## src/rtl/game_timer_ctrl.sv

```systemverilog
// rtl/game_timer_ctrl.sv - game FSM, difficulty select, BCD countdown and digit-scan select
// Optional pause input enabled by defining GAME_PAUSE_EN.
module game_timer_ctrl #(
  parameter int TICK_DIV = 1000000,
  parameter int SCAN_DIV = 1000
) (
  input  logic       clk,
  input  logic       rst_n,
  input  logic       sw5,
  input  logic       diff_btn,
  input  logic       start,
  input  logic       catch_evt,
`ifdef GAME_PAUSE_EN
  input  logic       pause,
`endif
  output logic [1:0] gameDifficulty,
  output logic [1:0] gameState,
  output logic [3:0] ones,
  output logic [3:0] tens,
  output logic       count_2
);

  localparam int TW = (TICK_DIV > 1) ? $clog2(TICK_DIV) : 1;
  localparam int SW = (SCAN_DIV > 1) ? $clog2(SCAN_DIV) : 1;

  typedef enum logic [1:0] {
    ST_FAIL    = 2'd0,
    ST_SUCCESS = 2'd1,
    ST_PLAYING = 2'd2,
    ST_IDLE    = 2'd3
  } state_t;

  state_t        state_q, state_nx;
  logic [1:0]    diff_nx;
  logic [3:0]    tens_nx, ones_nx;
  logic [TW-1:0] sec_cnt, sec_nx;
  logic [SW-1:0] scan_cnt, scan_nx;
  logic          c2_nx;
  logic          diff_q, start_q, catch_q;
  logic          diff_ev, start_ev, catch_ev;
  logic          run;

  assign diff_ev   = diff_btn & ~diff_q;
  assign start_ev  = start & ~start_q;
  assign catch_ev  = catch_evt & ~catch_q;
  assign gameState = state_q;

`ifdef GAME_PAUSE_EN
  assign run = ~pause;
`else
  assign run = 1'b1;
`endif

  // BCD preset {tens, ones} for each difficulty level
  function automatic logic [7:0] preset(input logic [1:0] d);
    case (d)
      2'd0:    preset = 8'h15;
      2'd1:    preset = 8'h13;
      2'd2:    preset = 8'h09;
      default: preset = 8'h07;
    endcase
  endfunction

  always_ff @(posedge clk or negedge rst_n) begin
    if (!rst_n) begin
      state_q        <= ST_IDLE;
      gameDifficulty <= 2'd0;
      tens           <= 4'd1;
      ones           <= 4'd5;
      sec_cnt        <= '0;
      scan_cnt       <= '0;
      count_2        <= 1'b0;
      diff_q         <= 1'b0;
      start_q        <= 1'b0;
      catch_q        <= 1'b0;
    end else begin
      state_q        <= state_nx;
      gameDifficulty <= diff_nx;
      tens           <= tens_nx;
      ones           <= ones_nx;
      sec_cnt        <= sec_nx;
      scan_cnt       <= scan_nx;
      count_2        <= c2_nx;
      diff_q         <= diff_btn;
      start_q        <= start;
      catch_q        <= catch_evt;
    end
  end

  always_comb begin
    state_nx = state_q;
    diff_nx  = gameDifficulty;
    tens_nx  = tens;
    ones_nx  = ones;
    sec_nx   = sec_cnt;
    scan_nx  = scan_cnt + SW'(1);
    c2_nx    = count_2;

    if (scan_cnt == SW'(SCAN_DIV - 1)) begin
      scan_nx = '0;
      c2_nx   = ~count_2;
    end

    case (state_q)
      ST_IDLE: begin
        {tens_nx, ones_nx} = preset(gameDifficulty);
        if (diff_ev && sw5) diff_nx = gameDifficulty + 2'd1;
        if (start_ev && !sw5) begin
          state_nx = ST_PLAYING;
          sec_nx   = '0;
        end
      end
      ST_PLAYING: begin
        // a catch beats a coincident tick, so the timer never moves on that edge
        if (catch_ev) begin
          state_nx = ST_SUCCESS;
        end else if (run) begin
          if (sec_cnt == TW'(TICK_DIV - 1)) begin
            sec_nx = '0;
            if (tens == 4'd0 && ones == 4'd1) begin
              ones_nx  = 4'd0;
              state_nx = ST_FAIL;
            end else if (ones != 4'd0) begin
              ones_nx = ones - 4'd1;
            end else begin
              ones_nx = 4'd9;
              tens_nx = tens - 4'd1;
            end
          end else begin
            sec_nx = sec_cnt + TW'(1);
          end
        end
      end
      default: begin
        if (start_ev) state_nx = ST_IDLE;
      end
    endcase
  end

endmodule
```

## config.mk

```make
export PLATFORM = asap7
export DESIGN_NAME = game_timer_ctrl
export DESIGN_NICKNAME = d
export VERILOG_FILES = /design/src/rtl/game_timer_ctrl.sv
export SDC_FILE = /design/constraint.sdc
export NUM_CORES = 1
export LEC_CHECK = 0
export ABC_AREA = 1
export ABC_CLOCK_PERIOD_IN_PS = 294
export CORE_MARGIN = 0.5
export CORE_UTILIZATION = 35
export CORNER = TC
export DETAILED_ROUTE_END_ITERATION = 12
export DONT_BUFFER_PORTS = 1
export PLACE_DENSITY = 0.51
export SLEW_MARGIN = 40
export SYNTH_ARGS = -nofsm -noshare
export SYNTH_HDL_FRONTEND = slang
export SYNTH_SLANG_ARGS = --single-unit
```

## constraint.sdc

```tcl
# times in ps, capacitances in fF
create_clock -name clk -period 294 [get_ports clk]
set_input_delay 14.7 -clock clk [delete_from_list [all_inputs] [get_ports clk]]
set_output_delay 14.7 -clock clk [all_outputs]
set_load 5 [all_outputs]
```

# Word-level counts from Yosys, hierarchy flattened

Index checks and enable logic that the tools add are counted.

Flip-flop bits (word level): 46
Input port bits: 6
Output and inout port bits: 13

Add/sub/neg operators: 5
Equal/unequal tests: 14
Muxes and demuxes: 22
Bitwise operators: 7
Reduce and logical (&&, ||, !) cells: 14

Operator list:

| cell                    | count |
|---|---|
| $mux W20                | 3 |
| $pmux W20 S2            | 1 |
| $mux W4                 | 8 |
| $add A20 B1 Y20 const B | 1 |
| $eq A20 B20 Y1 const B  | 1 |
| $pmux W4 S2             | 2 |
| $pmux W5 S3             | 1 |
| $add A10 B1 Y10 const B | 1 |
| $eq A10 B10 Y1 const B  | 1 |
| $mux W10                | 1 |
| $mux W2                 | 5 |
| $ne A2 B2 Y1 const B    | 5 |
| $sub A4 B1 Y4 const B   | 2 |
| $eq A2 B2 Y1 const B    | 3 |
| $ne A3 B3 Y1 const B    | 2 |
| $reduce_and A3 Y1       | 2 |
| $reduce_and A5 Y1       | 1 |
| $eq A4 B1 Y1 const B    | 1 |
| $logic_not A4 Y1        | 1 |
| $not A1 Y1              | 4 |
| $pmux W2 S2             | 1 |
| $reduce_and A4 Y1       | 1 |
| $reduce_bool A4 Y1      | 1 |
| $and A1 B1 Y1           | 3 |
| 8 further kinds         | 10 |

# Longest topological paths before layout

Gate-level depths: netlist of run 1.

Depth in word-level cells: 6
Depth in mapped cells: 9
Gate-level depth less buffers: 9

# Worst setup path after synthesis of run 1

Ideal clock, no wire load.

Kind: register -> register
Start point: register state_q[0] (netlist: gameState[0])
End point: register sec_cnt[10]
Setup time: 18.8 ps
Arrival: 263.4 ps
Path slack: 11.8 ps
Stages on the path, launching flop included: 9
Path buffers: 1
Period minus slack after synthesis: 282.2 ps
Cells stage by stage: DFFASRHQNx1 > INVx5 > NOR2x2 > NAND2x2 > NAND2x2 > BUFx12f > NAND2x1 > OA21x2 > OA21x2

Cells in the longest elaborated chain, start to end: 3
Elaborated cells on any way between the ends: 7
Classes of those cells: eq/ne: 4; mux: 1; reduce/logical: 2

RTL lines:

| item                                                                       | RTL line | RTL |
|---|---|---|
| from (decl)                                                                | 33       | `state_t state_q, state_nx;` |
| from (signal assigned)                                                     | 77       | `state_q <= state_nx;` |
| $eq A2 B2 Y1                                                               | 104      | `case (state_q)` |
| $ne A2 B2 Y1 (no source line) / $reduce_bool A2 Y1 (equally long branches) | -        |  |
| $reduce_and A3 Y1 (no source line)                                         | -        |  |
| to (signal assigned)                                                       | 81       | `sec_cnt <= sec_nx;` |
| to (decl)                                                                  | 36       | `logic [TW-1:0] sec_cnt, sec_nx;` |

Parallel ways exist; a longest one is shown, timed or not.
A chain may end at the register's enable or synchronous reset.

# Final worst setup path of run 1

Start point: register state_q[0] (netlist: gameState[0])
End point: register sec_cnt[13]

The elaborated chain is that of the path after synthesis.

==> results.cfg, run 1 <==
[timing]
totalNegativeSetupSlack_ps = 0
hold_viol_final = 0
hold_ws_ps = 1.305
slew-limit-headroom_pct = 52.03
fin_skew_ps = 4.614
finalCriticalPeriod_ps = 281.9
rsz0062_at_grt = false
setup_viol = 0
worstMarginPinSlew_ps = 153.5
drv_slew = 0
finalCritPeriodShare_pct = 95.90
fmax_mhz = 3547

[logic_synthesis]
synthTopCellsByArea = DFFASRHQNx1 (40%), NAND2x1 (12%), NOR2x1 (8.3%), OAI21x1 (4.9%), INVx1 (4.5%)
synthArstFlopShare_pct = 100.0
synth-seq-cells = 46
synth_top_area_share_pct = 40.38
syn_area_um2 = 43.19
synth.avg_cell_area_um2 = 0.1345
ys_warn_count = 1
synth_top_flop_cell = DFFASRHQNx1
synth_top_area_cell = DFFASRHQNx1
synthCells = 321
yosysSeqAreaShare_pct = 40.38
yosysUniqueCellTypes = 30

[cts]
hold_buffers = 16
cts_resized = 0
postCtsSetupBuffers = 0
h-tree-depth = 2
clockRootBuffer = BUFx4
clk_pin_slew_worst_paths_ps = 31
clk_path_buf_depth = 2
cts_buffers = 5
cts_tree = done
clock_latency_ps = 60
clock_sinks = 46

[power_and_ir_drop]
p_sw_share_pct = 51.22
internal-power_uw = 421.6
power_density_nw_per_um2 = 17040
ir_worst_vdd_mv = 9.704
p_leak_uw = 0.03411
seqPwrFrac_pct = 28.7
switchingPower_uw = 442.8
clkPwrFrac_pct = 12.2
power_uw = 864.4
pwr-share-comb_pct = 59.1

[critical_path]
cpMaxStageDelayCell = DFFASRHQNx1
critPathLaunchType = register
endpoint_kind = register
worstSetupPathType = reg2reg
crit_family = simple AND/OR/NAND/NOR gates
path_cells = INVx5 -> NOR2x2 -> NAND2x2 -> NAND2x2 -> AND4x2 -> OAI21x1 -> NOR2x2
crit_path_max_fanout = 11
required_ps = 337
crit_buf_inv = 1
max_stage_delay_ps = 82
cp_data_arrival_time_ps = 325

[flow_run]
max-cap-violations = 0

[floorplan]
die_h_um = 12.11
io_pins = 19
coreArea_um2 = 119.0
initial_core_util_pct = 36.30
die_w_um = 12.11
die_area_um2 = 146.6
rows = 40

[route]
vias = 2823
via_per_inst = 5.833
post-route-drc-count = 0
dr.first_iter.drc_count = 34
finalWirelength_um = 738
ant_nets = 0
firstDrtPassIters = 3
routedWlPerCell_um = 1.525

[placement]
globalplace.congestion = 0.5009
port_buffers = 0
dp_hpwl_um = 554.2

[global_route]
grt_pass1_wl_um = 1252
grtUsageTotal_pct = 6.576
grt_use_m2_pct = 15.55
grt_max_degree = 47
busiest_layer = M2
m4_usage_pct = 1.650
use_m3_pct = 13.21
gr-total-overflow = 0
grt_pass1_vias = 2727

[cells_and_area]
nNetsFinal = 409
area_growth_pct = 17.45
multi_input_area_um2 = 22.99
final-seq-area_um2 = 17.44
drive_above_1_share_pct = 22.52
antenna_cells = 0
num-fill-cells = 613

[outcome]
status = finished clean

[min_path]
hold_path_class = in2reg
-- sequential cells by signal, summed over array words and instances (netlist names) --
name and count:
scan_cnt 10, catch_q 1, gameDifficulty 2, gameState 2
ones 4, tens 4, count_2 1, sec_cnt 20
diff_q 1, start_q 1
-- cell usage in the layout, fill, tap and decap left out, drive strengths merged --
master / count
AND2: 16
AND3: 11
AND4: 4
AO21: 11
AOI21: 14
AOI211: 1
BUF: 39
CKINVDC: 1
DFFASRHQN: 46
INV: 50
NAND2: 60
NAND3: 10
NOR2: 43
NOR3: 5
OA21: 12
OAI21: 18
OAI22: 2
OR2: 1
OR3: 3
OR4: 1
TIEHI: 46
XNOR2: 1
XOR2: 9
-- worst reg2reg max path, stage by stage, from the launching register on --
cell and delay, ps:
DFFASRHQNx1 82, INVx5 15, NOR2x2 22, NAND2x2 26, NAND2x2 42, AND4x2 52
OAI21x1 16, NOR2x2 11
-- synth_stat cells, drive strengths merged (5+ instances only) --
master / count
AOI21: 14
OA21: 12
INV: 48
DFFASRHQN: 46
OAI21: 18
NAND3: 10
NOR3: 5
NAND2: 60
NOR2: 43
AND3: 11
XOR2: 9
AO21: 11
AND2: 16
-- power by group through the flow --
| stage | logic (uW) | clock network (uW) | registers, uW |
|---|---|---|---|
| 2_1_floorplan | 444 | 0 | 253 |
| 3_3_place_gp | 507 | 0 | 253 |
| 3_5_place_dp | 507 | 0 | 253 |
| 4_1_cts | 515 | 110 | 248 |
| 5_1_grt | 539 | 114 | 251 |
| 6_report | 511 | 106 | 248 |
-- cells by family (layout without fill, tap and decap cells) --
logic type	after synthesis	in the layout	share of synthesized area (%)
DFF	46	46	40.38
buffers and inverters	52	90	6.280
other	1	46	0.1013
AOI/OAI and AO/OA	58	58	14.79
xor gates and xnor gates	10	10	3.714
and+or+nand+nor	154	154	34.74
-- final cells by class --
type                            instances  area share (%)
Clock inverter                          3          0.9773
Inverter                               48           4.340
Clock buffer                            5           1.006
Multi-Input combinational cell        222           45.33
Tie cell                               46           3.967
Timing Repair Buffer                   34           5.404
Sequential cell                        46           34.38
Tap cell                               80           4.599
-- final timing paths --
kind	cells after the start	slack, ps	startpoint	end
min in group asynchronous	3	2	rst_n	sec_cnt[13]$_DFFE_PN0P_
setup / recovery	7	12	gameState[0]$_DFFE_PN1P_	sec_cnt[13]$_DFFE_PN0P_
hold / removal	4	1	sw5	sec_cnt[16]$_DFFE_PN0P_
hold reg to reg	0	54	scan_cnt[0]$_DFF_PN0_	scan_cnt[0]$_DFF_PN0_
max in group asynchronous	3	214	rst_n	gameState[1]$_DFFE_PN1P_
setup reg to reg	7	12	gameState[0]$_DFFE_PN1P_	sec_cnt[13]$_DFFE_PN0P_
-- per-layer routing --
layer	part of all wire (%)	routed length, um	vias up
M1	-	-	1127
M3	50	369	81
M6	0	0	0
M2	43	315	1598
M5	1.9	14	0
M7	0	0	-
M4	5.1	38	17
-- through the flow --
step | area (um^2) | util [%] | worst slack, ps | std cells
final | 50.72 | 42.63 | 12.06 | 484
after global routing | 50.72 | 42.63 | 3.312 | 484
after floorplan | 45.15 | - | 11.79 | 366
after global placement | 48.46 | 40.74 | 18.31 | 459
after CTS | 50.64 | 42.56 | 13.57 | 483
after detailed placement | 48.46 | 40.74 | 16.59 | 459
(Power assumes the default switching activity.)
==> inputs of run 2 (changes only) <==
CORE_UTILIZATION = 63   (was 35)
GPL_ROUTABILITY_DRIVEN = 0   (was default)
PLACE_DENSITY = 0.81   (was 0.51)
==> run 2 against run 1 <==
Against the previous run: clock skew up 1.2 ps; first-iteration DRC count up 29%; critical path depth up 1; largest cell class unchanged; register-to-register slack got worse by 4 ps; sequential power hardly changed; via count grew 4.5%; routed wire length is 0.14% lower; utilization is 33 points higher; largest power group unchanged; clock power shrank 18%; global-route usage rose by 4.2 points; count of clock-buffer cells in the layout up 1.
==> results.cfg, run 2 (same netlist as run 1, synthesis figures left out) <==
[critical_path]
critical_path.startpoint = sec_cnt[1]$_DFFE_PN0P_
crit_buf_inv = 0
critPathLaunchType = register
worstSetupPathType = reg2reg
crit_path_max_fanout = 5
cp_data_arrival_time_ps = 327
endpoint_kind = register
cpMaxStageDelayCell = DFFASRHQNx1
max_stage_delay_ps = 72
crit_family = simple AND/OR/NAND/NOR gates
path_cells = NOR2x1 -> NAND3x1 -> NOR2x1 -> NAND2x1 -> NOR2x1 -> NAND2x1 -> NAND2x1 -> OAI21x1
r2r-start = sec_cnt[1]$_DFFE_PN0P_
required_ps = 335

[cells_and_area]
largest_reg_flops = 20
final_util_pct = 75.18
nNetsFinal = 412
area_growth_pct = 15.73
final_cells = 467
layout_common_cells = NAND2x1 (57), DFFASRHQNx1 (46), TIEHIx1 (46), INVx1 (44), NOR2x1 (41)
drive_above_1_share_pct = 23.10
final_common_cell = NAND2x1
top_regs = sec_cnt (20), scan_cnt (10)
antenna_cells = 0
top_register = sec_cnt

[power_and_ir_drop]
power_density_nw_per_um2 = 17110
p_leak_uw = 0.03407
ir_worst_vdd_mv = 5.312
power_uw = 855.3

[global_route]
grt_pass1_vias = 2713
grt_pass1_wl_um = 1194
grt_max_degree = 47
gr-total-overflow = 0
grtUsageTotal_pct = 10.76

[floorplan]
initial_core_util_pct = 64.96
rows = 30
coreArea_um2 = 66.48
die_area_um2 = 86.10
die_w_um = 9.279
die_h_um = 9.279
io_pins = 19

[flow_run]
max-cap-violations = 0

[cts]
clockRootBuffer = BUFx2
cts_resized = 0
clock_sinks = 46
clk_path_buf_depth = 2
clk_pin_slew_worst_paths_ps = 44
h-tree-depth = 2
cts_buffers = 5
clock_latency_ps = 58
cts_tree = done

[timing]
finalCriticalPeriod_ps = 286.1
hold_ws_ps = 1.032
drv_slew = 0
fin_skew_ps = 5.790
slew-limit-headroom_pct = 53.67
worstMarginPinSlew_ps = 148.2
setup_viol = 0
hold_viol_final = 0
finalCritPeriodShare_pct = 97.33
fmax_mhz = 3495
layout_setup_ws_ps = 7.857

[placement]
port_buffers = 0
dp_cells = 435
dp_hpwl_um = 545.1
post-place-ws_ps = -1.295

[route]
ant_nets = 0
firstDrtPassIters = 3
vias = 2951
post-route-drc-count = 0
finalWirelength_um = 737
via_per_inst = 6.319
dr.first_iter.drc_count = 44
routedWlPerCell_um = 1.578

[min_path]
hold_path_class = in2async

[outcome]
status = finished clean
run 2: timing repair:
item	4_1_cts	5_1_grt
setup buffers	2	4
setup endpoints to repair	5	4
gates cloned	0	0
hold buffers	16	2
pin swaps	2	3
hold endpoints to repair	59	42
run 2: layer usage:
metal / GRT usage (%) / vias to the layer above / wire [um] / share of wire [%]
M6: 0 / 0 / 0 / 0
M2: 23.51 / 1633 / 256 / 35
M1: - / 1133 / - / -
M3: 23.92 / 165 / 401 / 54
M4: 2.225 / 20 / 62 / 8.4
M7: 0 / - / 0 / 0
M5: 2.465 / 0 / 17 / 2.3
run 2: area by class of cell:
cell class	count	area (um^2)
tie cells	46	2.012
multi-input cells	222	22.99
repair buffers	37	2.989
clock buffers	6	0.4374
fillers	354	16.50
well taps	60	1.750
flip-flops and latches	46	17.44
clock inverters	2	0.1604
inverters	48	2.202
run 2: power by group:
part	internal, uW	leakage (uW)	total [uW]	switching [uW]
Sequential	200	0.00740	249	48.6
Clock	23.9	0.000588	86.9	63.0
Combinational	188	0.0261	519	332
run 2: metrics by stage:
step | setup TNS [ps] | instance area (um^2)
floorplan | 0 | 45.15
global placement | 0 | 47.53
detailed placement | -1.295 | 47.53
CTS | 0 | 49.47
global route | -0.6067 | 49.98
finish | 0 | 49.98
run 2: worst paths after layout:
| kind | cells past startpoint | slack (ps) | endpoint |
|---|---|---|---|
| max | 8 | 8 | sec_cnt[17]$_DFFE_PN0P_ |
| min | 3 | 1 | gameDifficulty[1]$_DFFE_PN0P_ |
| max reg2reg | 8 | 8 | sec_cnt[17]$_DFFE_PN0P_ |
| min reg2reg | 0 | 52 | scan_cnt[0]$_DFF_PN0_ |
| max in group asynchronous | 3 | 217 | tens[0]$_DFFE_PN1P_ |
| min in group clk | 4 | 5 | diff_q$_DFF_PN0_ |
run 2: worst min-delay path, cell delays in order:
cell	delay, ps
BUFx2	13
BUFx2	16
BUFx3	58
==> inputs of run 3 (changes only) <==
ABC_CLOCK_PERIOD_IN_PS = 230   (was 294)
CORE_UTILIZATION = 57   (was 63)
PLACE_DENSITY = 0.78   (was 0.81)
clock period = 230 ps   (was 294 ps; I/O delays follow)
==> run 3 against run 2 <==
Against the previous run: sequential power grew 22%; register-to-register slack lost 46 ps; worst setup slack lost 46 ps; non-clock buffer count grew 91; count of clock-buffer cells in the layout grew 1; highest routed layer unchanged; routed wire length grew 28%; design area grew 21%; via count grew 15%; cell count grew 20%; sequential share of layout area shrank 6.0 points; worst hold slack lost 3.0 ps; the run now ends with hold timing, setup timing unresolved; utilization grew 5.8 points.
==> results.cfg, run 3 (same netlist as run 1, synthesis figures left out) <==
[critical_path]
worstSetupPathType = reg2reg
crit_path_max_fanout = 4
required_ps = 268
rrSetupSlack_ps = -38
endpoint_kind = register
critPathLaunchType = register
cp_data_arrival_time_ps = 306

[outcome]
violations = hold timing, setup timing
status = finished, violations left

[route]
firstDrtPassIters = 4
ant_nets = 0
dr.first_iter.drc_count = 27
post-route-drc-count = 0
via_per_inst = 6.053
routedWlPerCell_um = 1.676
finalWirelength_um = 942
vias = 3402

[cells_and_area]
drive_above_1_share_pct = 42.57
area_growth_pct = 39.97
layout_common_cells = BUFx3 (99), DFFASRHQNx1 (46), TIEHIx1 (46), NAND2x1 (44), INVx1 (39)
antenna_cells = 0
design_area_um2 = 60.45
nNetsFinal = 504
top_regs = sec_cnt (20), scan_cnt (10)
final_common_cell = BUFx3
top_register = sec_cnt
largest_reg_flops = 20

[cts]
cts_tree = done
clk_path_buf_depth = 2
clk_pin_slew_worst_paths_ps = 48
cts_buffers = 5
clockRootBuffer = BUFx2
clock_latency_ps = 58
h-tree-depth = 2
clock_sinks = 46

[placement]
port_buffers = 0
placed_area_um2 = 54.09
dp_hpwl_um = 584.1
post-place-ws_ps = -29.77

[power_and_ir_drop]
power_uw = 1419
p_leak_uw = 0.05238
ir_worst_vdd_mv = 9.239
power_density_nw_per_um2 = 23470

[global_route]
grt_pass1_wl_um = 1512
gr-total-overflow = 0
grt_pass1_vias = 3265
grtUsageTotal_pct = 12.30
grt_max_degree = 47

[floorplan]
io_pins = 19
initial_core_util_pct = 57.85
die_area_um2 = 94.17
coreArea_um2 = 74.65
die_h_um = 9.704
rows = 32
die_w_um = 9.704

[timing]
fmax_mhz = 3734
totalNegativeSetupSlack_ps = -871.3
fin_skew_ps = 8.215
worstMarginPinSlew_ps = 154.5
finalCriticalPeriod_ps = 267.8
finalCritPeriodShare_pct = 116.4
hold_viol_final = 7
drv_slew = 0
setup_viol = 35
slew-limit-headroom_pct = 51.72
rsz0062_at_grt = true
hold_ws_ps = -1.930
layout_setup_ws_ps = -37.82

[min_path]
hold_path_class = in2async

[flow_run]
max-cap-violations = 0
==> run 3: repair_timing <==
| item | in CTS | in global routing |
|---|---|---|
| hold endpoints to repair | 59 | 36 |
| cloned | 2 | 0 |
| gates resized for setup | 21 | 11 |
| setup buffers | 20 | 6 |
| pin swaps | 38 | 23 |
| endpoints found under the setup margin | 33 | 36 |
| hold buffers | 19 | 1 |
==> run 3: path summary, 6_finish.rpt <==
| path | start | cells past startpoint | to |
|---|---|---|---|
| max in group asynchronous | rst_n | 3 | tens[0]$_DFFE_PN1P_ |
| hold reg to reg | scan_cnt[0]$_DFF_PN0_ | 1 | scan_cnt[0]$_DFF_PN0_ |
| hold / removal | rst_n | 3 | start_q$_DFF_PN0_ |
| min in group clk | catch_evt | 6 | sec_cnt[6]$_DFFE_PN0P_ |
| setup / recovery | sec_cnt[6]$_DFFE_PN0P_ | 10 | sec_cnt[18]$_DFFE_PN0P_ |
| setup reg to reg | sec_cnt[6]$_DFFE_PN0P_ | 10 | sec_cnt[18]$_DFFE_PN0P_ |
==> run 3: area by class of cell <==
cell class                      instances  area, um^2
Multi-Input combinational cell        223       24.58
Sequential cell                        46       17.44
Fill cell                             311       14.20
Timing Repair Buffer                  128       11.50
Inverter                               48       2.274
Tie cell                               46       2.012
Tap cell                               64       1.866
Clock buffer                            7      0.7727
==> run 3: worst max-delay path: stages, from the launching register on <==
cell and delay [ps]:
DFFASRHQNx1 82, NOR2x1 25, BUFx3 24, NAND2x1 13, NOR2x1 16, AND2x2 27
INVx2 13, NOR2x1 12, NAND2x1 13, NAND2x1 12, AOI21x1 11
==> run 3: metal layers <==
metal  track usage, %  wire (um)  vias up  part of all wire (%)
M3              28.50        543      186                    58
M2              26.97        320     1880                    34
M5              1.890         11        0                   1.2
M7                  0          0        -                     0
M4              1.691         66       20                   7.0
M6                  0          0        0                     0
M1                  -          -     1316                     -
==> run 3: report_power, final <==
group          switching, uW  internal (uW)
Clock                   77.0           58.7
Combinational            543            436
Sequential              47.9            256
==> run 3: per-stage QoR <==
| stage | hold WS, ps | utilization [%] | instances |
|---|---|---|---|
| 6_report | -1.930 | 80.98 | 562 |
| 5_1_grt | 3.397 | 80.98 | 562 |
| 4_1_cts | 6.481 | 79.32 | 555 |
| 3_5_place_dp | -10.88 | 72.46 | 507 |
| 3_3_place_gp | -9.530 | 72.46 | 507 |
| 2_1_floorplan | -15.17 | - | 366 |
